This run uses the ASAP7 PDK with modified .lib files. The gates' delay, capacitance and power values were changed, so the results differ from those of the original ASAP7. The other PDK files (.lef, .gds, wire RC) are unchanged.

--- config.mk ---
export PLATFORM = asap7
export DESIGN_NAME = dutmem_rd_engine
export DESIGN_NICKNAME = d
export VERILOG_FILES = /design/src/rtl/dutmem_pkg.sv /design/src/rtl/dutmem_rsp_fifo.sv /design/src/rtl/dutmem_rd_engine.sv
export SDC_FILE = /design/constraint.sdc
export NUM_CORES = 1
export LEC_CHECK = 0
export ABC_AREA = 1
export BUFFER_PORTS_ARGS = -buffer_cell BUFx2_ASAP7_75t_R
export CORE_MARGIN = 1
export CORE_UTILIZATION = 57
export CORNER = WC
export CTS_CLUSTER_DIAMETER = 15
export DETAILED_ROUTE_END_ITERATION = 10
export PLACE_DENSITY = 0.93
export SKIP_CTS_REPAIR_TIMING = 1
export SLEW_MARGIN = 10
export SYNTH_ARGS = -nofsm -noshare
export SYNTH_HDL_FRONTEND = slang
export SYNTH_SLANG_ARGS = --single-unit
export WC_NLDM_LIB_FILES = /design/modified/asap7sc7p5t_AO_RVT_SS_nldm_211120.lib /design/modified/asap7sc7p5t_INVBUF_RVT_SS_nldm_220122.lib /design/modified/asap7sc7p5t_OA_RVT_SS_nldm_211120.lib /design/modified/asap7sc7p5t_SIMPLE_RVT_SS_nldm_211120.lib /design/modified/asap7sc7p5t_SEQ_RVT_SS_nldm_220123.lib
--- constraint.sdc ---
# times in ps, capacitances in fF
create_clock -name clk -period 1380 [get_ports clk]
set_clock_uncertainty 5 [all_clocks]
set_input_delay 276 -clock clk [delete_from_list [all_inputs] [get_ports clk]]
set_output_delay 276 -clock clk [all_outputs]
set_load 1 [all_outputs]
--- src/rtl/dutmem_pkg.sv ---
// ============================================================================
// dutmem_pkg : shared state encoding and default widths for the dutmem engine
// Rev 1.0
// ============================================================================
`default_nettype none

package dutmem_pkg;

    localparam int DEF_DWIDTH    = 32;
    localparam int DEF_AWIDTH    = 10;
    localparam int DEF_LWIDTH    = 4;
    localparam int DEF_RSP_DEPTH = 2;

    typedef enum logic [1:0] {
        ST_INIT   = 2'd0,
        ST_IDLE   = 2'd1,
        ST_RBURST = 2'd2
    } state_e;

endpackage

`default_nettype wire

--- src/rtl/dutmem_rsp_fifo.sv ---
// ============================================================================
// dutmem_rsp_fifo : synchronous response FIFO, first-word fall-through
// Rev 1.0
// ============================================================================
`default_nettype none

module dutmem_rsp_fifo #(
    parameter int WIDTH = 33,
    parameter int DEPTH = 2
) (
    input  logic                         clk,
    input  logic                         rstn,
    input  logic                         push_i,
    input  logic [WIDTH-1:0]             push_data_i,
    input  logic                         pop_i,
    output logic                         valid_o,
    output logic [WIDTH-1:0]             data_o,
    output logic [$clog2(DEPTH+1)-1:0]   count_o
);

    localparam int PW = (DEPTH > 1) ? $clog2(DEPTH) : 1;
    localparam int CW = $clog2(DEPTH + 1);

    logic [WIDTH-1:0] mem_q [DEPTH];
    logic [PW-1:0]    wr_ptr_q, wr_ptr_d;
    logic [PW-1:0]    rd_ptr_q, rd_ptr_d;
    logic [CW-1:0]    count_q, count_d;
    logic             w_empty;
    logic             w_pop;
    logic             w_write;
    logic             w_read;

    function automatic logic [PW-1:0] ptr_inc(input logic [PW-1:0] p);
        return (p == PW'(DEPTH - 1)) ? '0 : p + PW'(1);
    endfunction

    // An empty FIFO presents the incoming word directly, so a push that is
    // popped in the same cycle never touches storage.
    assign w_empty = (count_q == '0);
    assign valid_o = !w_empty || push_i;
    assign data_o  = w_empty ? push_data_i : mem_q[rd_ptr_q];
    assign w_pop   = pop_i && valid_o;
    assign w_write = push_i && !(w_empty && w_pop);
    assign w_read  = w_pop && !w_empty;
    assign count_o = count_q;

    always_comb begin
        wr_ptr_d = w_write ? ptr_inc(wr_ptr_q) : wr_ptr_q;
        rd_ptr_d = w_read  ? ptr_inc(rd_ptr_q) : rd_ptr_q;
        count_d  = count_q + CW'(w_write) - CW'(w_read);
    end

    always_ff @(posedge clk) begin
        if (!rstn) begin
            wr_ptr_q <= '0;
            rd_ptr_q <= '0;
            count_q  <= '0;
        end else begin
            wr_ptr_q <= wr_ptr_d;
            rd_ptr_q <= rd_ptr_d;
            count_q  <= count_d;
        end
    end

    always_ff @(posedge clk) begin
        if (w_write) begin
            mem_q[wr_ptr_q] <= push_data_i;
        end
    end

endmodule

`default_nettype wire

--- src/rtl/dutmem_rd_engine.sv ---
// ============================================================================
// dutmem_rd_engine : write / burst-read initiator for the dutmem RAM port
// Optional power-on fill enabled by DUTMEM_INIT_EN.  Rev 1.0
// ============================================================================
`default_nettype none

module dutmem_rd_engine
    import dutmem_pkg::*;
#(
    parameter int DWIDTH    = DEF_DWIDTH,
    parameter int AWIDTH    = DEF_AWIDTH,
    parameter int LWIDTH    = DEF_LWIDTH,
    parameter int RSP_DEPTH = DEF_RSP_DEPTH
`ifdef DUTMEM_INIT_EN
    ,
    parameter logic [DWIDTH-1:0] INIT_VAL = '0
`endif
) (
    input  logic              clk,
    input  logic              rstn,
    input  logic              req_valid_i,
    output logic              req_ready_o,
    input  logic              req_we_i,
    input  logic [AWIDTH-1:0] req_addr_i,
    input  logic [LWIDTH-1:0] req_len_i,
    input  logic [DWIDTH-1:0] req_wdata_i,
    output logic              rsp_valid_o,
    input  logic              rsp_ready_i,
    output logic [DWIDTH-1:0] rsp_data_o,
    output logic              rsp_last_o,
    output logic              init_busy_o,
    output logic              mem_ce_o,
    output logic              mem_we_o,
    output logic [AWIDTH-1:0] mem_addr_o,
    output logic [DWIDTH-1:0] mem_din_o,
    input  logic [DWIDTH-1:0] mem_dout_i
);

    localparam int CW = $clog2(RSP_DEPTH + 1);
`ifdef DUTMEM_INIT_EN
    localparam state_e RESET_STATE = ST_INIT;
`else
    localparam state_e RESET_STATE = ST_IDLE;
`endif

    state_e            state_q, state_d;
    logic [AWIDTH-1:0] cur_addr_q, cur_addr_d;
    logic [LWIDTH-1:0] remain_q, remain_d;
    logic              inflight_q, inflight_d;
    logic              inflight_last_q, inflight_last_d;

    logic              w_fifo_valid;
    logic [DWIDTH:0]   w_fifo_data;
    logic [CW-1:0]     w_fifo_count;
    logic              w_pop;
    logic [CW:0]       w_credit_used;
    logic              w_credit_ok;
    logic              w_accept;
    logic              w_wr_acc;
    logic              w_rd_acc;

    assign w_accept = req_valid_i && rstn && (state_q == ST_IDLE);
    assign w_wr_acc = w_accept && req_we_i;
    assign w_rd_acc = w_accept && !req_we_i;

    // Credit counts words already queued plus the one still in the RAM
    // pipeline, less the word leaving this cycle.
    assign w_pop         = w_fifo_valid && rsp_ready_i;
    assign w_credit_used = (CW+1)'(w_fifo_count) + (CW+1)'(inflight_q) - (CW+1)'(w_pop);
    assign w_credit_ok   = (w_credit_used < (CW+1)'(RSP_DEPTH));

    always_ff @(posedge clk) begin
        if (!rstn) begin
            state_q         <= RESET_STATE;
            cur_addr_q      <= '0;
            remain_q        <= '0;
            inflight_q      <= 1'b0;
            inflight_last_q <= 1'b0;
        end else begin
            state_q         <= state_d;
            cur_addr_q      <= cur_addr_d;
            remain_q        <= remain_d;
            inflight_q      <= inflight_d;
            inflight_last_q <= inflight_last_d;
        end
    end

    always_comb begin
        state_d         = state_q;
        cur_addr_d      = cur_addr_q;
        remain_d        = remain_q;
        inflight_d      = 1'b0;
        inflight_last_d = 1'b0;
        case (state_q)
`ifdef DUTMEM_INIT_EN
            ST_INIT: begin
                cur_addr_d = cur_addr_q + AWIDTH'(1);
                if (&cur_addr_q) begin
                    state_d = ST_IDLE;
                end
            end
`endif
            ST_IDLE: begin
                if (w_rd_acc) begin
                    cur_addr_d = req_addr_i;
                    remain_d   = req_len_i;
                    state_d    = ST_RBURST;
                end
            end
            ST_RBURST: begin
                if (w_credit_ok) begin
                    inflight_d      = 1'b1;
                    inflight_last_d = (remain_q == '0);
                    cur_addr_d      = cur_addr_q + AWIDTH'(1);
                    remain_d        = remain_q - LWIDTH'(1);
                    if (remain_q == '0) begin
                        state_d = ST_IDLE;
                    end
                end
            end
            default: state_d = ST_IDLE;
        endcase
    end

    always_comb begin
        req_ready_o = 1'b0;
        init_busy_o = 1'b0;
        mem_ce_o    = 1'b0;
        mem_we_o    = 1'b0;
        mem_addr_o  = '0;
        mem_din_o   = '0;
        if (rstn) begin
            case (state_q)
`ifdef DUTMEM_INIT_EN
                ST_INIT: begin
                    init_busy_o = 1'b1;
                    mem_ce_o    = 1'b1;
                    mem_we_o    = 1'b1;
                    mem_addr_o  = cur_addr_q;
                    mem_din_o   = INIT_VAL;
                end
`endif
                ST_IDLE: begin
                    req_ready_o = 1'b1;
                    if (w_wr_acc) begin
                        mem_ce_o   = 1'b1;
                        mem_we_o   = 1'b1;
                        mem_addr_o = req_addr_i;
                        mem_din_o  = req_wdata_i;
                    end
                end
                ST_RBURST: begin
                    if (w_credit_ok) begin
                        mem_ce_o   = 1'b1;
                        mem_addr_o = cur_addr_q;
                    end
                end
                default: ;
            endcase
        end
    end

    dutmem_rsp_fifo #(
        .WIDTH (DWIDTH + 1),
        .DEPTH (RSP_DEPTH)
    ) u_rsp_fifo (
        .clk         (clk),
        .rstn        (rstn),
        .push_i      (inflight_q),
        .push_data_i ({mem_dout_i, inflight_last_q}),
        .pop_i       (rsp_ready_i),
        .valid_o     (w_fifo_valid),
        .data_o      (w_fifo_data),
        .count_o     (w_fifo_count)
    );

    assign rsp_valid_o = rstn && w_fifo_valid;
    assign rsp_data_o  = w_fifo_data[DWIDTH:1];
    assign rsp_last_o  = rstn && w_fifo_valid && w_fifo_data[0];

endmodule

`default_nettype wire
--- asap7_excerpts/config.mk ---
# From asap7/config.mk (excerpt)
# A value set with ?= is a default, which the design's own settings replace.
export DONT_USE_CELLS          = *x1p*_ASAP7* *xp*_ASAP7*
export DONT_USE_CELLS          += SDF* ICG*
export IO_PLACER_H             ?= M4
export IO_PLACER_V             ?= M5
export MIN_ROUTING_LAYER       ?= M2
export MIN_CLK_ROUTING_LAYER   ?= M4
export MAX_ROUTING_LAYER       ?= M7
--- asap7_excerpts/tech.lef ---
# From asap7/lef/asap7_tech_1x_201209.lef (excerpt)
LAYER M2
  TYPE ROUTING ;
  DIRECTION HORIZONTAL ;
  WIDTH 0.018 ;
  PITCH 0.045 0.036 ;
END M2
LAYER M3
  TYPE ROUTING ;
  DIRECTION VERTICAL ;
  PITCH 0.036 ;
  WIDTH 0.018 ;
END M3
LAYER M4
  TYPE ROUTING ;
  DIRECTION HORIZONTAL ;
  PITCH 0.048 ;
  WIDTH 0.024 ;
END M4
LAYER M5
  TYPE ROUTING ;
  DIRECTION VERTICAL ;
  PITCH 0.048 ;
  WIDTH 0.024 ;
END M5
LAYER M6
  TYPE ROUTING ;
  DIRECTION HORIZONTAL ;
  PITCH 0.064 ;
  WIDTH 0.032 ;
END M6
LAYER M7
  TYPE ROUTING ;
  DIRECTION VERTICAL ;
  PITCH 0.064 ;
  WIDTH 0.032 ;
  TYPE ROUTING ;
  DIRECTION VERTICAL ;
END M7
# From asap7/lef/asap7sc7p5t_28_R_1x_220121a.lef (excerpt)
SITE asap7sc7p5t
  CLASS CORE ;
  SIZE 0.054 BY 0.270 ;
END asap7sc7p5t
--- asap7_excerpts/setRC.tcl ---
# From asap7/setRC.tcl (excerpt)
# kohm/um and fF/um, for estimates until the routed wires are extracted.
set_layer_rc -layer M2 -resistance 4.62311E-02 -capacitance 1.84542E-01
set_layer_rc -layer M3 -resistance 3.63251E-02 -capacitance 1.53955E-01
set_layer_rc -layer M4 -resistance 2.03083E-02 -capacitance 1.89434E-01
set_layer_rc -layer M5 -resistance 1.93005E-02 -capacitance 1.71593E-01
set_layer_rc -layer M6 -resistance 1.18619E-02 -capacitance 1.76146E-01
set_layer_rc -layer M7 -resistance 1.25311E-02 -capacitance 1.47030E-01
set_wire_rc -signal -resistance 3.23151E-02 -capacitance 1.73323E-01
set_wire_rc -clock -resistance 5.13971E-02 -capacitance 1.44549E-01
--- asap7_excerpts/modified/cells.lib ---
/* Modified .lib (not the original ASAP7 values) */
/* An excerpt, not the whole library; the values are the modified ones that the flow read. It holds,
   for a selection of cell families, the type with the most instances after synthesis (run 1). Some
   cells of the worst setup path after layout (run 1) are included. Delay tables are given for some
   arcs of that path, cut to the rows and columns near its slews and loads. Where several tables fit
   an arc's edges, the slowest sets its delay; tables that set no delay on this path are left out.
   The other tables are samples, cut to their first index points. All files have the units and
   conditions of the first. Other cells, attributes and tables are omitted. */
/* /design/modified/asap7sc7p5t_AO_RVT_SS_nldm_211120.lib (modified) */
library (asap7sc7p5t_AO_RVT_SS_nldm_211120) {
  delay_model : table_lookup;
  capacitive_load_unit (1,ff);
  leakage_power_unit : "1pW";
  time_unit : "1ps";
  voltage_unit : "1V";
  nom_voltage : 0.63;
  lu_table_template (delay_template_7x7_x1) {
    variable_1 : input_net_transition;
    variable_2 : total_output_net_capacitance;
  }
  power_lut_template (power_template_7x7_x1) {
    variable_1 : input_transition_time;
    variable_2 : total_output_net_capacitance;
  }
  cell (AO21x1_ASAP7_75t_R) {
    area : 0.08748;
    leakage_power () {
      value : 1994.46;
    }
    pin (Y) {
      direction : output;
      function : "(A1 * A2) + (B)";
      max_capacitance : 46.08;
      timing () {
        related_pin : "B";
        timing_sense : positive_unate;
        timing_type : combinational;
        when : "(!A1 * A2)";
        cell_fall (delay_template_7x7_x1) {
          index_1 ("20, 40");
          index_2 ("0.72, 1.44");
          values ( \
            "54.4451, 61.6727", \
            "61.7875, 69.0189" \
          );
        }
      }
      internal_power () {
        related_pin : "B";
        when : "(!A1 * !A2)";
        rise_power (power_template_7x7_x1) {
          index_1 ("5, 10, 20");
          index_2 ("0.72, 1.44, 2.88");
          values ( \
            "0.0668796, 0.0690736, 0.0707503", \
            "0.0649423, 0.0672212, 0.0690563", \
            "0.0613804, 0.0633968, 0.0656799" \
          );
        }
      }
    }
    pin (A1) {
      direction : input;
      capacitance : 0.715163;
    }
    pin (A2) {
      direction : input;
      capacitance : 0.73427;
    }
    pin (B) {
      direction : input;
      capacitance : 0.735506;
    }
  }
}
/* /design/modified/asap7sc7p5t_INVBUF_RVT_SS_nldm_220122.lib (modified) */
library (asap7sc7p5t_INVBUF_RVT_SS_nldm_211120) {
  lu_table_template (delay_template_7x7_x1) {
    variable_1 : input_net_transition;
    variable_2 : total_output_net_capacitance;
  }
  cell (BUFx2_ASAP7_75t_R) {
    area : 0.0729;
    leakage_power () {
      value : 2338.52;
    }
    pin (Y) {
      direction : output;
      function : "A";
      max_capacitance : 92.16;
      timing () {
        related_pin : "A";
        timing_sense : positive_unate;
        timing_type : combinational;
        cell_fall (delay_template_7x7_x1) {
          index_1 ("10, 20, 40, 80, 160, 320");
          index_2 ("1.44, 2.88, 5.76, 11.52, 23.04");
          values ( \
            "36.9712, 42.8077, 52.7754, 71.0156, 106.416", \
            "41.5276, 47.3848, 57.3391, 75.6116, 111.049", \
            "50.3864, 56.2533, 66.168, 84.251, 119.606", \
            "64.3685, 70.6243, 80.9205, 99.2923, 134.602", \
            "82.6493, 89.5757, 100.412, 119.257, 154.795", \
            "106.133, 113.895, 125.716, 145.211, 180.886" \
          );
        }
      }
    }
    pin (A) {
      direction : input;
      capacitance : 0.58754;
    }
  }
  cell (INVx1_ASAP7_75t_R) {
    area : 0.04374;
    leakage_power () {
      value : 530.369;
    }
    pin (Y) {
      direction : output;
      function : "!A";
      max_capacitance : 46.08;
    }
    pin (A) {
      direction : input;
      capacitance : 0.601917;
    }
  }
  cell (INVx2_ASAP7_75t_R) {
    area : 0.05832;
    pin (Y) {
      direction : output;
      function : "!A";
      max_capacitance : 92.16;
      timing () {
        related_pin : "A";
        timing_sense : negative_unate;
        timing_type : combinational;
        cell_fall (delay_template_7x7_x1) {
          index_1 ("160, 320");
          index_2 ("11.52, 23.04");
          values ( \
            "124.539, 176.691", \
            "171.248, 245.224" \
          );
        }
      }
    }
    pin (A) {
      direction : input;
      capacitance : 1.15373;
    }
  }
}
/* /design/modified/asap7sc7p5t_OA_RVT_SS_nldm_211120.lib (modified) */
library (asap7sc7p5t_OA_RVT_SS_nldm_211120) {
  lu_table_template (delay_template_7x7_x1) {
    variable_1 : input_net_transition;
    variable_2 : total_output_net_capacitance;
  }
  power_lut_template (power_template_7x7_x1) {
    variable_1 : input_transition_time;
    variable_2 : total_output_net_capacitance;
  }
  cell (OA211x2_ASAP7_75t_R) {
    area : 0.11664;
    pin (Y) {
      direction : output;
      function : "(A1 * B * C) + (A2 * B * C)";
      max_capacitance : 92.16;
      timing () {
        related_pin : "B";
        timing_sense : positive_unate;
        timing_type : combinational;
        when : "(A1 * A2 * C)";
        cell_fall (delay_template_7x7_x1) {
          index_1 ("40, 80, 160");
          index_2 ("1.44, 2.88, 5.76");
          values ( \
            "72.9934, 80.0203, 91.1103", \
            "90.1708, 97.0121, 108.044", \
            "119.266, 126.793, 138.248" \
          );
        }
      }
    }
    pin (A1) {
      direction : input;
      capacitance : 0.61995;
    }
    pin (A2) {
      direction : input;
      capacitance : 0.659522;
    }
    pin (B) {
      direction : input;
      capacitance : 0.499971;
    }
    pin (C) {
      direction : input;
      capacitance : 0.513964;
    }
  }
  cell (OA21x2_ASAP7_75t_R) {
    area : 0.10206;
    leakage_power () {
      value : 3518.91;
    }
    pin (Y) {
      direction : output;
      function : "(A1 * B) + (A2 * B)";
      max_capacitance : 92.16;
      internal_power () {
        related_pin : "B";
        when : "(!A1 * A2)";
        rise_power (power_template_7x7_x1) {
          index_1 ("5, 10");
          index_2 ("1.44, 2.88, 5.76");
          values ( \
            "0.112876, 0.117835, 0.122455", \
            "0.111297, 0.116081, 0.12078" \
          );
        }
      }
    }
    pin (A1) {
      direction : input;
      capacitance : 0.702817;
    }
    pin (A2) {
      direction : input;
      capacitance : 0.743806;
    }
    pin (B) {
      direction : input;
      capacitance : 0.728303;
    }
  }
}
/* /design/modified/asap7sc7p5t_SIMPLE_RVT_SS_nldm_211120.lib (modified) */
library (asap7sc7p5t_SIMPLE_RVT_SS_nldm_211120) {
  lu_table_template (delay_template_7x7_x1) {
    variable_1 : input_net_transition;
    variable_2 : total_output_net_capacitance;
  }
  cell (AND2x4_ASAP7_75t_R) {
    area : 0.1458;
    pin (Y) {
      direction : output;
      function : "(A * B)";
      max_capacitance : 184.32;
      timing () {
        related_pin : "B";
        timing_sense : positive_unate;
        timing_type : combinational;
        cell_rise (delay_template_7x7_x1) {
          index_1 ("40, 80, 160");
          index_2 ("23.04, 46.08, 92.16");
          values ( \
            "85.3231, 129.133, 216.476", \
            "96.2589, 140.095, 227.354", \
            "111.01, 154.939, 242.283" \
          );
        }
      }
    }
    pin (A) {
      direction : input;
      capacitance : 1.27677;
    }
    pin (B) {
      direction : input;
      capacitance : 1.22593;
    }
  }
  cell (AND3x1_ASAP7_75t_R) {
    area : 0.08748;
    leakage_power () {
      value : 964.992;
    }
    pin (Y) {
      direction : output;
      function : "(A * B * C)";
      max_capacitance : 46.08;
    }
    pin (A) {
      direction : input;
      capacitance : 0.735215;
    }
    pin (B) {
      direction : input;
      capacitance : 0.684918;
    }
    pin (C) {
      direction : input;
      capacitance : 0.68386;
    }
  }
  cell (NAND2x1_ASAP7_75t_R) {
    area : 0.08748;
    leakage_power () {
      value : 754.726;
    }
    pin (Y) {
      direction : output;
      function : "(!A) + (!B)";
      max_capacitance : 46.08;
      timing () {
        related_pin : "A";
        timing_sense : negative_unate;
        timing_type : combinational;
        cell_rise (delay_template_7x7_x1) {
          index_1 ("5, 10");
          index_2 ("0.72, 1.44, 2.88");
          values ( \
            "23.3991, 30.8186, 45.3451", \
            "25.9693, 33.4526, 48.0393" \
          );
        }
      }
    }
    pin (A) {
      direction : input;
      capacitance : 0.934148;
    }
    pin (B) {
      direction : input;
      capacitance : 0.933688;
    }
  }
  cell (NOR2x1_ASAP7_75t_R) {
    area : 0.08748;
    leakage_power () {
      value : 1325.48;
    }
    pin (Y) {
      direction : output;
      function : "(!A * !B)";
      max_capacitance : 46.08;
      timing () {
        related_pin : "A";
        timing_sense : negative_unate;
        timing_type : combinational;
        cell_rise (delay_template_7x7_x1) {
          index_1 ("5, 10");
          index_2 ("0.72, 1.44, 2.88");
          values ( \
            "19.1042, 25.4749, 38.0771", \
            "21.3402, 27.7581, 40.4121" \
          );
        }
      }
    }
    pin (A) {
      direction : input;
      capacitance : 1.05303;
    }
    pin (B) {
      direction : input;
      capacitance : 1.07033;
    }
  }
  cell (OR3x1_ASAP7_75t_R) {
    area : 0.08748;
    leakage_power () {
      value : 781.131;
    }
    pin (Y) {
      direction : output;
      function : "(A) + (B) + (C)";
      max_capacitance : 46.08;
      timing () {
        related_pin : "A";
        timing_sense : positive_unate;
        timing_type : combinational;
        cell_rise (delay_template_7x7_x1) {
          index_1 ("5, 10");
          index_2 ("0.72, 1.44");
          values ( \
            "22.9085, 28.712", \
            "24.9852, 30.8173" \
          );
        }
      }
    }
    pin (A) {
      direction : input;
      capacitance : 0.741392;
    }
    pin (B) {
      direction : input;
      capacitance : 0.689719;
    }
    pin (C) {
      direction : input;
      capacitance : 0.690422;
    }
  }
  cell (TIELOx1_ASAP7_75t_R) {
    area : 0.04374;
    leakage_power () {
      value : 1.85907;
    }
    pin (L) {
      direction : output;
      function : "0";
    }
  }
  cell (XOR2x2_ASAP7_75t_R) {
    area : 0.16038;
    leakage_power () {
      value : 2139.49;
    }
    pin (Y) {
      direction : output;
      function : "(A * !B) + (!A * B)";
      max_capacitance : 92.16;
      timing () {
        related_pin : "A";
        timing_sense : positive_unate;
        timing_type : combinational;
        when : "!B";
        cell_rise (delay_template_7x7_x1) {
          index_1 ("5, 10, 20");
          index_2 ("1.44, 2.88");
          values ( \
            "32.3966, 38.3846", \
            "33.8251, 39.8003", \
            "36.2859, 42.2609" \
          );
        }
      }
    }
    pin (A) {
      direction : input;
      capacitance : 0.872673;
    }
    pin (B) {
      direction : input;
      capacitance : 0.928191;
    }
  }
}
/* /design/modified/asap7sc7p5t_SEQ_RVT_SS_nldm_220123.lib (modified) */
library (asap7sc7p5t_SEQ_RVT_SS_nldm_220123) {
  lu_table_template (delay_template_7x7) {
    variable_1 : input_net_transition;
    variable_2 : total_output_net_capacitance;
  }
  power_lut_template (passive_power_template_7x1) {
    variable_1 : input_transition_time;
  }
  cell (DFFHQNx1_ASAP7_75t_R) {
    area : 0.2916;
    leakage_power () {
      value : 2833.42;
    }
    pin (QN) {
      direction : output;
      function : "IQN";
      max_capacitance : 46.08;
      timing () {
        related_pin : "CLK";
        timing_sense : non_unate;
        timing_type : rising_edge;
        cell_rise (delay_template_7x7) {
          index_1 ("40, 80");
          index_2 ("5.76, 11.52, 23.04");
          values ( \
            "150.595, 197.334, 288.302", \
            "163.344, 210.072, 301.02" \
          );
        }
      }
    }
    pin (CLK) {
      direction : input;
      capacitance : 0.607428;
      internal_power () {
        when : "(!D * !QN)";
        fall_power (passive_power_template_7x1) {
          index_1 ("5, 10");
          values ( \
            "0.392633, 0.390803" \
          );
        }
      }
    }
    pin (D) {
      direction : input;
      capacitance : 0.713627;
    }
    ff (IQN,IQNN) {
      clocked_on : "CLK";
      next_state : "!D";
    }
  }
}
(results with the modified .lib)
# Cells and area after synthesis (run 1), for the excerpt's cell types

Cells by type:

| library cell     | count | area of all instances (µm²) |
|---|---|---|
| AO21x1           | 96    | 8.398 |
| DFFHQNx1         | 89    | 25.952 |
| AND3x1           | 81    | 7.086 |
| INVx1            | 78    | 3.412 |
| OA21x2           | 74    | 7.552 |
| NAND2x1          | 58    | 5.074 |
| BUFx2            | 39    | 2.843 |
| OA211x2          | 16    | 1.866 |
| NOR2x1           | 11    | 0.962 |
| XOR2x2           | 5     | 0.802 |
| OR3x1            | 4     | 0.350 |
| AND2x4           | 1     | 0.146 |
| TIELOx1          | 1     | 0.044 |
| other types (14) | 60    | 6.517 |
| all cells        | 613   | 71.005 |

# Slew, load and delay along the final worst setup path (run 1)

Extracted parasitics: loads include the wires, and delays are computed at the effective capacitance, not at the whole load.

Path type: register to output
Clock arrival at the launching flip-flop: 129.1 ps

Arc by arc:

| library cell | pins    | edges      | wire delay to the input (ps) | input transition (ps) | fanout | load (fF) | cell delay (ps) | output arrival (ps) |
|---|---|---|---|---|---|---|---|---|
| DFFHQNx1     | CLK->QN | rise->rise | 0.0                          | 59.8                  | 6      | 7.10      | 167.5           | 296.6 |
| AND2x4       | B->Y    | rise->rise | 0.4                          | 146.2                 | 37     | 36.85     | 131.8           | 428.7 |
| INVx2        | A->Y    | rise->fall | 4.3                          | 174.5                 | 19     | 15.57     | 146.5           | 579.5 |
| BUFx2        | A->Y    | fall->fall | 1.5                          | 177.9                 | 15     | 13.83     | 127.3           | 708.3 |
| OA211x2      | B->Y    | fall->fall | 3.6                          | 106.3                 | 1      | 0.83      | 96.7            | 808.6 |
| AO21x1       | B->Y    | fall->fall | 0.1                          | 30.1                  | 1      | 0.62      | 57.2            | 865.9 |
| BUFx2        | A->Y    | fall->fall | 0.0                          | 27.3                  | 1      | 1.26      | 44.0            | 909.9 |

Arrival: 910.0 ps
Data required time: 1099.0 ps
Path slack: 189.0 ps

(results with the modified .lib)
==> results of run 1 <==
## routing by layer
metal	GRT usage	wire length (um)	vias up
M1	-	-	2332
M2	0.2218	540	3040
M3	0.2094	728	484
M4	0.06723	246	76
M5	0.03415	53	0
M6	0	0	0
M7	0	0	-
## layout by cell type (no fill, tap or decap), drive strengths merged, types with 9 or more instances in the layout
master,n
BUF,183
AO21,97
DFFHQN,89
INV,86
AND3,81
OA21,74
NAND2,62
OA211,16
OAI21,13
NOR2,13
AO32,10
AND2,9
## final cells by class
| cell class | count | area (um2) |
|---|---|---|
| Tie cell | 1 | 0.04374 |
| Clock buffer | 11 | 1.254 |
| Multi-Input combinational cell | 395 | 37.81 |
| Clock inverter | 5 | 0.3062 |
| Timing Repair Buffer | 172 | 12.58 |
| Tap cell | 82 | 2.391 |
| Sequential cell | 89 | 25.98 |
| Fill cell | 617 | 39.06 |
| Inverter | 81 | 3.718 |
## cell families after synthesis
group / after synthesis / synth area share
compound gates: 215 / 0.2988
simple gates: 175 / 0.2224
buf+inv: 128 / 0.1014
flops: 89 / 0.3655
xor+xnor: 5 / 0.01129
other cells: 1 / 0.0006160
## worst max-delay path, cell delays in order (launching register included)
cell and delay (ps):
DFFHQNx1 168, AND2x4 132, INVx2 146, BUFx2 127
OA211x2 97, AO21x1 57, BUFx2 44
## per-stage QoR
| step | instances | hold slack [ps] |
|---|---|---|
| 2_1_floorplan | 613 | 118.9 |
| 3_3_place_gp | 820 | 121.9 |
| 3_5_place_dp | 820 | 127.0 |
| 4_1_cts | 836 | 127.2 |
| 5_1_grt | 836 | 129.5 |
| 6_report | 836 | 124.6 |
## where the power goes
group / total, mW / leakage, nW / internal, mW / switching, mW
clock network: 0.0319 / 29.5 / 0.00768 / 0.0242
logic: 0.0167 / 904 / 0.00688 / 0.00893
registers: 0.0552 / 223 / 0.0534 / 0.00153
total: 0.104 / 1160 / 0.0680 / 0.0346
## worst max path at each step
stage,end,slack [ps],cells past startpoint,start
2_1_floorplan,mem_addr_o[0],500,5,rsp_ready_i
3_3_place_gp,mem_din_o[11],325,5,rstn
3_5_place_dp,mem_din_o[25],309,5,rstn
4_1_cts,rsp_data_o[21],193,6,u_rsp_fifo.count_o[1]
5_1_grt,rsp_data_o[21],165,6,u_rsp_fifo.count_o[1]
6_report,rsp_data_o[21],189,6,u_rsp_fifo.count_o[1]
## registers in the layout, summed over array words and instances, names as in the netlist, named ones only
register / flops
u_rsp_fifo.mem_q: 66
u_rsp_fifo.count_o: 2
u_rsp_fifo.rd_ptr_q: 1
u_rsp_fifo.wr_ptr_q: 1
inflight_last_q: 1
state_q: 2
inflight_q: 1
remain_q: 4
cur_addr_q: 10
==> qor.yml, run 1 <==
route.vias.total: 5932
antenna_cells: 0
synth_warnings: 1
io_buffers: 161
yosysSeqAreaShare: 0.3655
r2r_slack_ps: 487
cp.arrival_ps: 910
timing.rr.end: "u_rsp_fifo.mem_q[0][15]"
place_area_um2: 82.52
cts_tree: "built"
r2r-start: "u_rsp_fifo.count_o[1]"
drc: 0
status: "finished clean"
wl_mm: 1.569
clkLatencyLatePin_ps: 129
row_count: 41
worstSetupPathType: "reg -> out"
grt_max_degree: 48
grt_pass1_wl_mm: 2.550
synth_cells: 613
netlist_area_um2: 71.01
drtPass1Iterations: 4
finalSetupTns_ps: 0
fin_crit_ps: 1191
cts_root_buf: "BUFx4"
drt_iter0_drc: 141
critical_path_peak_fanout: 37
required_ps: 1099
place_ws_ps: 308.6
cts.clk_slew.worst_paths_ps: 60
hold_end: "u_rsp_fifo.mem_q[1][0]"
pin_count: 163
startpoint_type: "register"
syn_to_final_growth_pct: 18.42
grt_use_total: 0.1082
reg2regPathDepth: 6
nets: 832
synth_seq_cells: 89
maxCapViolCount: 0
utilization: 0.6828
synthArstFlopShare: 0
cts_max_level: 3
min_path_type: "reg -> reg"
dieArea_um2: 173.2
syn_area_per_cell_um2: 0.1158
cp-end-kind: "primary output"
rsz0062_at_grt: "no"
slew_violations: 0
power.density_nw_per_um2: 1234
leakage_nw: 1156
cts-buffers-inserted: 9
cts_num_sinks: 89
worst_pin_slew_ps: 263.3
ys.flop_type: "DFFHQNx1"
min_from: "inflight_last_q"
grt_overflow: 0
vdd_drop_max_mv: 0.9648
synth_top_area_share: 0.3655
finalCritPeriodShare: 0.8631
gp_congestion: 0.6526
relSlewSlack: 0.1773
stdcell_area_um2: 84.08
fin_ws_ps: 189.0
synthTopCellsByCount: "AO21x1, DFFHQNx1, AND3x1"
synth_most_common_cell: "AO21x1"
die_y_um: 13.16
wire_per_inst_um: 1.877
ant_nets: 0
synth_top_cell_by_area: "DFFHQNx1"
vias_per_cell: 7.096
synth_area_leaders: "DFFHQNx1, AO21x1, OA21x2"
fp.dieW_um: 13.16
dp_hpwl_mm: 1.123
start_util: 0.5766
setup_violations: 0
synthesis.nets: 696
core_area_um2: 123.1
synthDistinctLibCells: 27
cts_buffer_depth: 2
fmax_mhz: 839.6
hold_violations: 0
drive_gt1_frac: 0.4058
whs_path_depth: 2
grt_pass1_vias: 5688
total_power_mw: 0.1038
(Power assumes the default switching activity.)
==> run 2: changes to the inputs <==
--- a/config.mk
+++ b/config.mk
@@ -8,14 +8,17 @@
 export ABC_AREA = 1
 export BUFFER_PORTS_ARGS = -buffer_cell BUFx2_ASAP7_75t_R
 export CORE_MARGIN = 1
-export CORE_UTILIZATION = 57
+export CORE_UTILIZATION = 58
 export CORNER = WC
 export CTS_CLUSTER_DIAMETER = 15
 export DETAILED_ROUTE_END_ITERATION = 10
-export PLACE_DENSITY = 0.93
+export PLACE_DENSITY = 0.94
+export RECOVER_POWER = 50
 export SKIP_CTS_REPAIR_TIMING = 1
 export SLEW_MARGIN = 10
 export SYNTH_ARGS = -nofsm -noshare
 export SYNTH_HDL_FRONTEND = slang
+export SYNTH_HIERARCHICAL = 1
+export SYNTH_MINIMUM_KEEP_SIZE = 0
 export SYNTH_SLANG_ARGS = --single-unit
 export WC_NLDM_LIB_FILES = /design/modified/asap7sc7p5t_AO_RVT_SS_nldm_211120.lib /design/modified/asap7sc7p5t_INVBUF_RVT_SS_nldm_220122.lib /design/modified/asap7sc7p5t_OA_RVT_SS_nldm_211120.lib /design/modified/asap7sc7p5t_SIMPLE_RVT_SS_nldm_211120.lib /design/modified/asap7sc7p5t_SEQ_RVT_SS_nldm_220123.lib
(results with the modified .lib)
==> run 2 against run 1 <==
  * The flow now finishes with violations (slew limit)
  * First-iteration DRC count decreased by 34%
  * Critical path depth increased by 4
  * Global-route usage decreased by 0.48 points
  * Sequential power increased by 4.0%
  * Clock power increased by 11%
  * Combinational power increased by 120%
  * Synthesized cell count decreased by 7.7%
  * Worst hold slack improved by 6.0 ps
  * Largest cell class unchanged
  * Synthesized area increased by 1.4%
  * Clock-buffer cell count decreased by 1
  * Register-to-register slack got worse by 26 ps
  * Cell area increased by 2.3%
==> qor.yml, run 2 <==
drc: 0
wire_per_inst_um: 1.865
drive_gt1_frac: 0.5316
slowest_delay_ps: 145
cp.arrival_ps: 951
io_buffers: 161
hold_end: "u_rsp_fifo/mem_q[0][1]"
timing.rr.end: "cur_addr_q[5]"
start_util: 0.6023
vdd_drop_max_mv: 0.9528
grt_pass1_vias: 5322
antenna_cells: 0
cts.clk_slew.worst_paths_ps: 63
startpoint_type: "register"
status: "complete, but fails checks"
cts_tree: "built"
crit_family: "simple AND/OR/NAND/NOR gates"
synthDistinctLibCells: 28
required_ps: 1099
fmax_mhz: 811.9
pin_count: 163
dp_hpwl_mm: 1.078
dp.cells: 777
wl_m3_um: 712
cts_num_sinks: 89
nets: 791
power.density_nw_per_um2: 1508
grt_use_total: 0.1034
finalSetupTns_ps: 0
cts_buffer_depth: 2
row_count: 40
worstPathCellList: "INVx1 > OR3x1 > AND2x2 > OR3x1 > OAI21x1 > NOR2x2 > NAND2x2 > INVx8 > AO21x2 > BUFx2"
biggestRegsByFlops: "u_rsp_fifo/mem_q x66, cur_addr_q x10, remain_q x4"
dieArea_um2: 172.7
worstSetupPathType: "reg -> out"
min_from: "u_rsp_fifo/mem_q[0][1]"
synth_most_common_cell: "OA21x2"
synthArstFlopShare: 0
slew_violations: 86
fin_crit_ps: 1232
grt_overflow: 0
synth_seq_cells: 89
wl_mm: 1.479
cts-buffers-inserted: 9
synth_area_leaders: "DFFHQNx1, OA21x2, NAND2x1"
largest_register_ffs: 66
fp.dieW_um: 13.14
r2r_slack_ps: 461
worst-path-buf-inv: 3
drt_iter0_drc: 93
core_area_um2: 119.6
fin_cells: 793
setup_violations: 0
syn_area_per_cell_um2: 0.1272
path_common_cell: "OR3x1"
ant_nets: 0
seqCellArea_um2: 25.98
synthTopCellsByCount: "OA21x2, DFFHQNx1, NAND2x1"
synthesis.nets: 649
top_register: "u_rsp_fifo/mem_q"
synth_cells: 566
cts_max_level: 3
die_y_um: 13.14
rsz0062_at_grt: "no"
worst_pin_slew_ps: 420.2
cp-end-kind: "primary output"
clkLatencyLatePin_ps: 132
grt_pass1_wl_mm: 2.417
hold_violations: 0
netlist_area_um2: 72.01
layout_common_cells: "BUFx2, OA21x2, DFFHQNx1, NAND2x1, AND2x2"
synth_top_cell_by_area: "DFFHQNx1"
wl_m4_um: 112
fillers: 587
multi_input_area_um2: 41.13
drtPass1Iterations: 3
vias_per_cell: 6.865
cts_root_buf: "BUFx4"
grt_max_degree: 45
gp_congestion: 0.5325
relSlewSlack: -0.3131
violations: "slew limit"
r2r-start: "state_q[1]"
layout_commonest_cell: "BUFx2"
whs_path_depth: 2
yosysSeqAreaShare: 0.3604
utilization: 0.7193
min_path_type: "reg -> reg"
reg2regPathDepth: 7
syn_to_final_growth_pct: 19.42
wl_m2_um: 541
ys.flop_type: "DFFHQNx1"
route.vias.total: 5444
finalCritPeriodShare: 0.8926
synth_warnings: 33
synth_top_area_share: 0.3604
critical_path_peak_fanout: 9
cp_slowest_cell: "NAND2x2"
leakage_nw: 1233
maxCapViolCount: 0
-- run 2: cell count changes after synthesis, moves of 8 or more --
cell	before	now
BUFx2	39	26
AND2x2	8	49
AO21x1	96	9
OA21x2	74	91
OAI22x1	0	8
NAND2x1	58	86
AO32x1	10	0
AND3x1	81	14
INVx1	78	24
NOR2x1	11	47
OA22x2	0	34
OAI21x1	13	41
OA211x2	16	0
-- run 2: cells by family (layout without fill, tap and decap cells) --
group                  count (synthesis)  in the layout  synth area share
AND/OR/NAND/NOR                      209            209            0.2588
AO/OA/AOI/OAI                        190            190            0.3021
flip-flops                            89             89            0.3604
buffers and inverters                 72            219           0.06702
XOR/XNOR                               5              5           0.01114
other                                  1              1         0.0006074
-- run 2: layout make-up --
type,count,area share
Clock buffer,10,0.01373
Clock inverter,6,0.01373
Inverter,33,0.01984
Multi-Input combinational cell,404,0.4783
Sequential cell,89,0.3021
Tap cell,80,0.02713
Tie cell,1,0.0005086
Timing Repair Buffer,170,0.1446
-- run 2: per-layer routing --
| metal | vias to the layer above | global-route usage | share of wire |
|---|---|---|---|
| M5 | 0 | 0.05452 | 0.076 |
| M2 | 2807 | 0.2238 | 0.37 |
| M3 | 326 | 0.2014 | 0.48 |
| M7 | - | 0 | 0 |
| M1 | 2168 | - | - |
| M4 | 143 | 0.02712 | 0.076 |
| M6 | 0 | 0 | 0 |
-- run 2: worst max path at each step --
stage                     slack [ps]  cells past startpoint             startpoint            end
after floorplan                  421                      9  u_rsp_fifo/count_o[0]  mem_addr_o[6]
after global placement           271                      6                   rstn  mem_din_o[10]
after detailed placement         258                      6                   rstn  mem_din_o[15]
after CTS                        151                     10  u_rsp_fifo/count_o[0]  mem_addr_o[8]
after global routing             112                     10  u_rsp_fifo/count_o[0]  mem_addr_o[8]
final                            148                     10  u_rsp_fifo/count_o[0]  mem_addr_o[8]
-- run 2: worst reg2reg max path: stages (launching register included) --
cell      delay, ps
DFFHQNx1        127
INVx1            75
NAND2x2         169
INVx1           221
NAND2x1         171
OA22x2           84
NOR2x1           25
OA21x2           53
-- run 2: report_power, final --
part	internal [mW]	switching, mW
combinational	0.0147	0.0212
sequential	0.0544	0.00274
clock	0.00843	0.0269
total	0.0776	0.0508
-- run 2: through the flow --
stage | total power [mW] | worst slack, ps | area [um2] | hold slack (ps)
2_1_floorplan | 0.08657 | 421.4 | 72.01 | 129.5
3_3_place_gp | 0.09568 | 271.2 | 83.79 | 131.3
3_5_place_dp | 0.09635 | 258.1 | 83.79 | 131.3
4_1_cts | 0.1301 | 151.5 | 86.15 | 128.5
5_1_grt | 0.1343 | 112.3 | 85.99 | 134.5
6_report | 0.1297 | 148.3 | 85.99 | 130.6
==> run 3: changes to the inputs <==
--- a/config.mk
+++ b/config.mk
@@ -8,17 +8,16 @@
 export ABC_AREA = 1
 export BUFFER_PORTS_ARGS = -buffer_cell BUFx2_ASAP7_75t_R
 export CORE_MARGIN = 1
-export CORE_UTILIZATION = 58
+export CORE_UTILIZATION = 59
 export CORNER = WC
+export CTS_BUF_LIST = BUFx4_ASAP7_75t_R
 export CTS_CLUSTER_DIAMETER = 15
 export DETAILED_ROUTE_END_ITERATION = 10
-export PLACE_DENSITY = 0.94
+export PLACE_DENSITY = 0.95
 export RECOVER_POWER = 50
 export SKIP_CTS_REPAIR_TIMING = 1
 export SLEW_MARGIN = 10
 export SYNTH_ARGS = -nofsm -noshare
 export SYNTH_HDL_FRONTEND = slang
-export SYNTH_HIERARCHICAL = 1
-export SYNTH_MINIMUM_KEEP_SIZE = 0
 export SYNTH_SLANG_ARGS = --single-unit
 export WC_NLDM_LIB_FILES = /design/modified/asap7sc7p5t_AO_RVT_SS_nldm_211120.lib /design/modified/asap7sc7p5t_INVBUF_RVT_SS_nldm_220122.lib /design/modified/asap7sc7p5t_OA_RVT_SS_nldm_211120.lib /design/modified/asap7sc7p5t_SIMPLE_RVT_SS_nldm_211120.lib /design/modified/asap7sc7p5t_SEQ_RVT_SS_nldm_220123.lib
(results with the modified .lib)
==> run 3 against run 2 <==
  * The run still ends with slew limit unresolved
  * Worst hold slack lost 5.4 ps
  * First-iteration DRC count grew 31%
  * Register-to-register slack lost 280 ps
  * Clock-buffer cell count shrank 1
  * Total power shrank 20%
  * Final cell count grew 5.3%
  * Via count grew 8.8%
  * Combinational power shrank 55%
  * Largest cell class unchanged
==> qor.yml, run 3 (synthesis gave the netlist of run 1 again) <==
cts_num_sinks: 89
critical_path_peak_fanout: 37
cts-buffers-inserted: 9
cp-end-kind: "primary output"
maxCapViolCount: 0
cts_buffer_depth: 2
p_sw_frac: 0.3456
required_ps: 1099
whs_path_depth: 2
gp_congestion: 0.6747
route.vias.total: 5921
antenna_cells: 0
fmax_mhz: 809.1
fp.dieW_um: 12.97
cts_max_level: 3
wire_per_inst_um: 1.920
clkLatencyLatePin_ps: 132
r2r_slack_ps: 185
power.density_nw_per_um2: 1242
ant_nets: 0
grt_use_total: 0.1143
combPwrFrac: 0.161
grt_pass1_wl_mm: 2.536
drt_iter0_drc: 122
slew_violations: 37
io_buffers: 161
wl_mm: 1.603
grt_max_degree: 43
vdd_drop_max_mv: 0.9045
nets: 833
die_y_um: 12.97
dieArea_um2: 168.2
fin_crit_ps: 1236
clkPwrFrac: 0.308
layout_common_cells: "BUFx2, AO21x1, DFFHQNx1, AND3x1, INVx1"
worstSetupPathType: "reg -> out"
cts_root_buf: "BUFx4"
row_count: 40
power_frac_seq: 0.531
drtPass1Iterations: 4
worst_pin_slew_ps: 330.0
min_path_type: "reg -> reg"
finalSetupTns_ps: 0
leakage_nw: 1145
drc: 0
grt_overflow: 0
syn_to_final_growth_pct: 17.90
hold_end: "cur_addr_q[9]"
total_power_mw: 0.1040
rsz0062_at_grt: "no"
vias_per_cell: 7.091
reg2regPathDepth: 6
timing.rr.end: "u_rsp_fifo.mem_q[0][10]"
start_util: 0.6027
layout_commonest_cell: "BUFx2"
cp.arrival_ps: 955
relSlewSlack: -0.03133
p_int_mw: 0.06690
cts.clk_slew.worst_paths_ps: 62
setup_violations: 0
top_register: "u_rsp_fifo.mem_q"
hold_violations: 0
cts_tree: "built"
dp_hpwl_mm: 1.158
core_area_um2: 117.8
startpoint_type: "register"
largest_register_ffs: 66
r2r-start: "u_rsp_fifo.count_o[1]"
drive_gt1_frac: 0.4013
grt_pass1_vias: 5678
pin_count: 163
finalCritPeriodShare: 0.8956
violations: "slew limit"
min_from: "cur_addr_q[9]"
status: "complete, but fails checks"
biggestRegsByFlops: "u_rsp_fifo.mem_q x66, cur_addr_q x10, remain_q x4"
power.switching_mw: 0.03594
run 3: power by group through the flow:
stage               logic, mW  registers [mW]  clock network [mW]
CTS                    0.0167          0.0552              0.0324
floorplan              0.0109          0.0571                   0
global route           0.0175          0.0553              0.0342
finish                 0.0167          0.0552              0.0321
detailed placement     0.0166          0.0573                   0
global placement       0.0163          0.0572                   0
run 3: final cells by class:
class / count / area [um2]
Tap cell: 80 / 2.333
Timing Repair Buffer: 173 / 12.61
Clock inverter: 7 / 0.5395
Clock buffer: 9 / 0.9185
Tie cell: 1 / 0.04374
Multi-Input combinational cell: 395 / 37.62
Fill cell: 599 / 34.09
Sequential cell: 89 / 25.98
Inverter: 81 / 3.674
run 3: worst max path at each step:
stage	from	to	slack (ps)	cells after the start
finish	u_rsp_fifo.count_o[1]	rsp_data_o[20]	144	5
global route	u_rsp_fifo.count_o[1]	rsp_data_o[20]	115	5
CTS	register	rsp_data_o[20]	207	6
detailed placement	rstn	mem_din_o[20]	321	5
global placement	rstn	mem_din_o[29]	334	5
floorplan	rsp_ready_i	mem_addr_o[0]	500	5
run 3: metrics by stage:
| step | instance area [um2] | hold slack [ps] | setup slack [ps] | util | cells |
|---|---|---|---|---|---|
| final | 83.72 | 125.2 | 144.1 | 0.7106 | 835 |
| after global routing | 83.72 | 128.0 | 115.3 | 0.7106 | 835 |
| after CTS | 83.82 | 124.0 | 206.7 | 0.7115 | 833 |
| after detailed placement | 82.36 | 123.5 | 321.2 | 0.6991 | 817 |
| after global placement | 82.36 | 123.9 | 333.9 | 0.6991 | 817 |
| after floorplan | 71.00 | 118.9 | 500.3 | - | 613 |
run 3: per-layer routing:
layer	wire [um]	track usage	vias up
M7	0	0	-
M4	271	0.07346	76
M6	0	0	0
M5	62	0.04078	0
M2	524	0.2279	3041
M3	745	0.2224	470
M1	-	-	2334
run 3: critical path, cell delays in order (launching register included):
cell and delay [ps]:
DFFHQNx1 158, AND2x2 199, INVx2 206, OA211x2 141, AO21x1 65, BUFx2 50
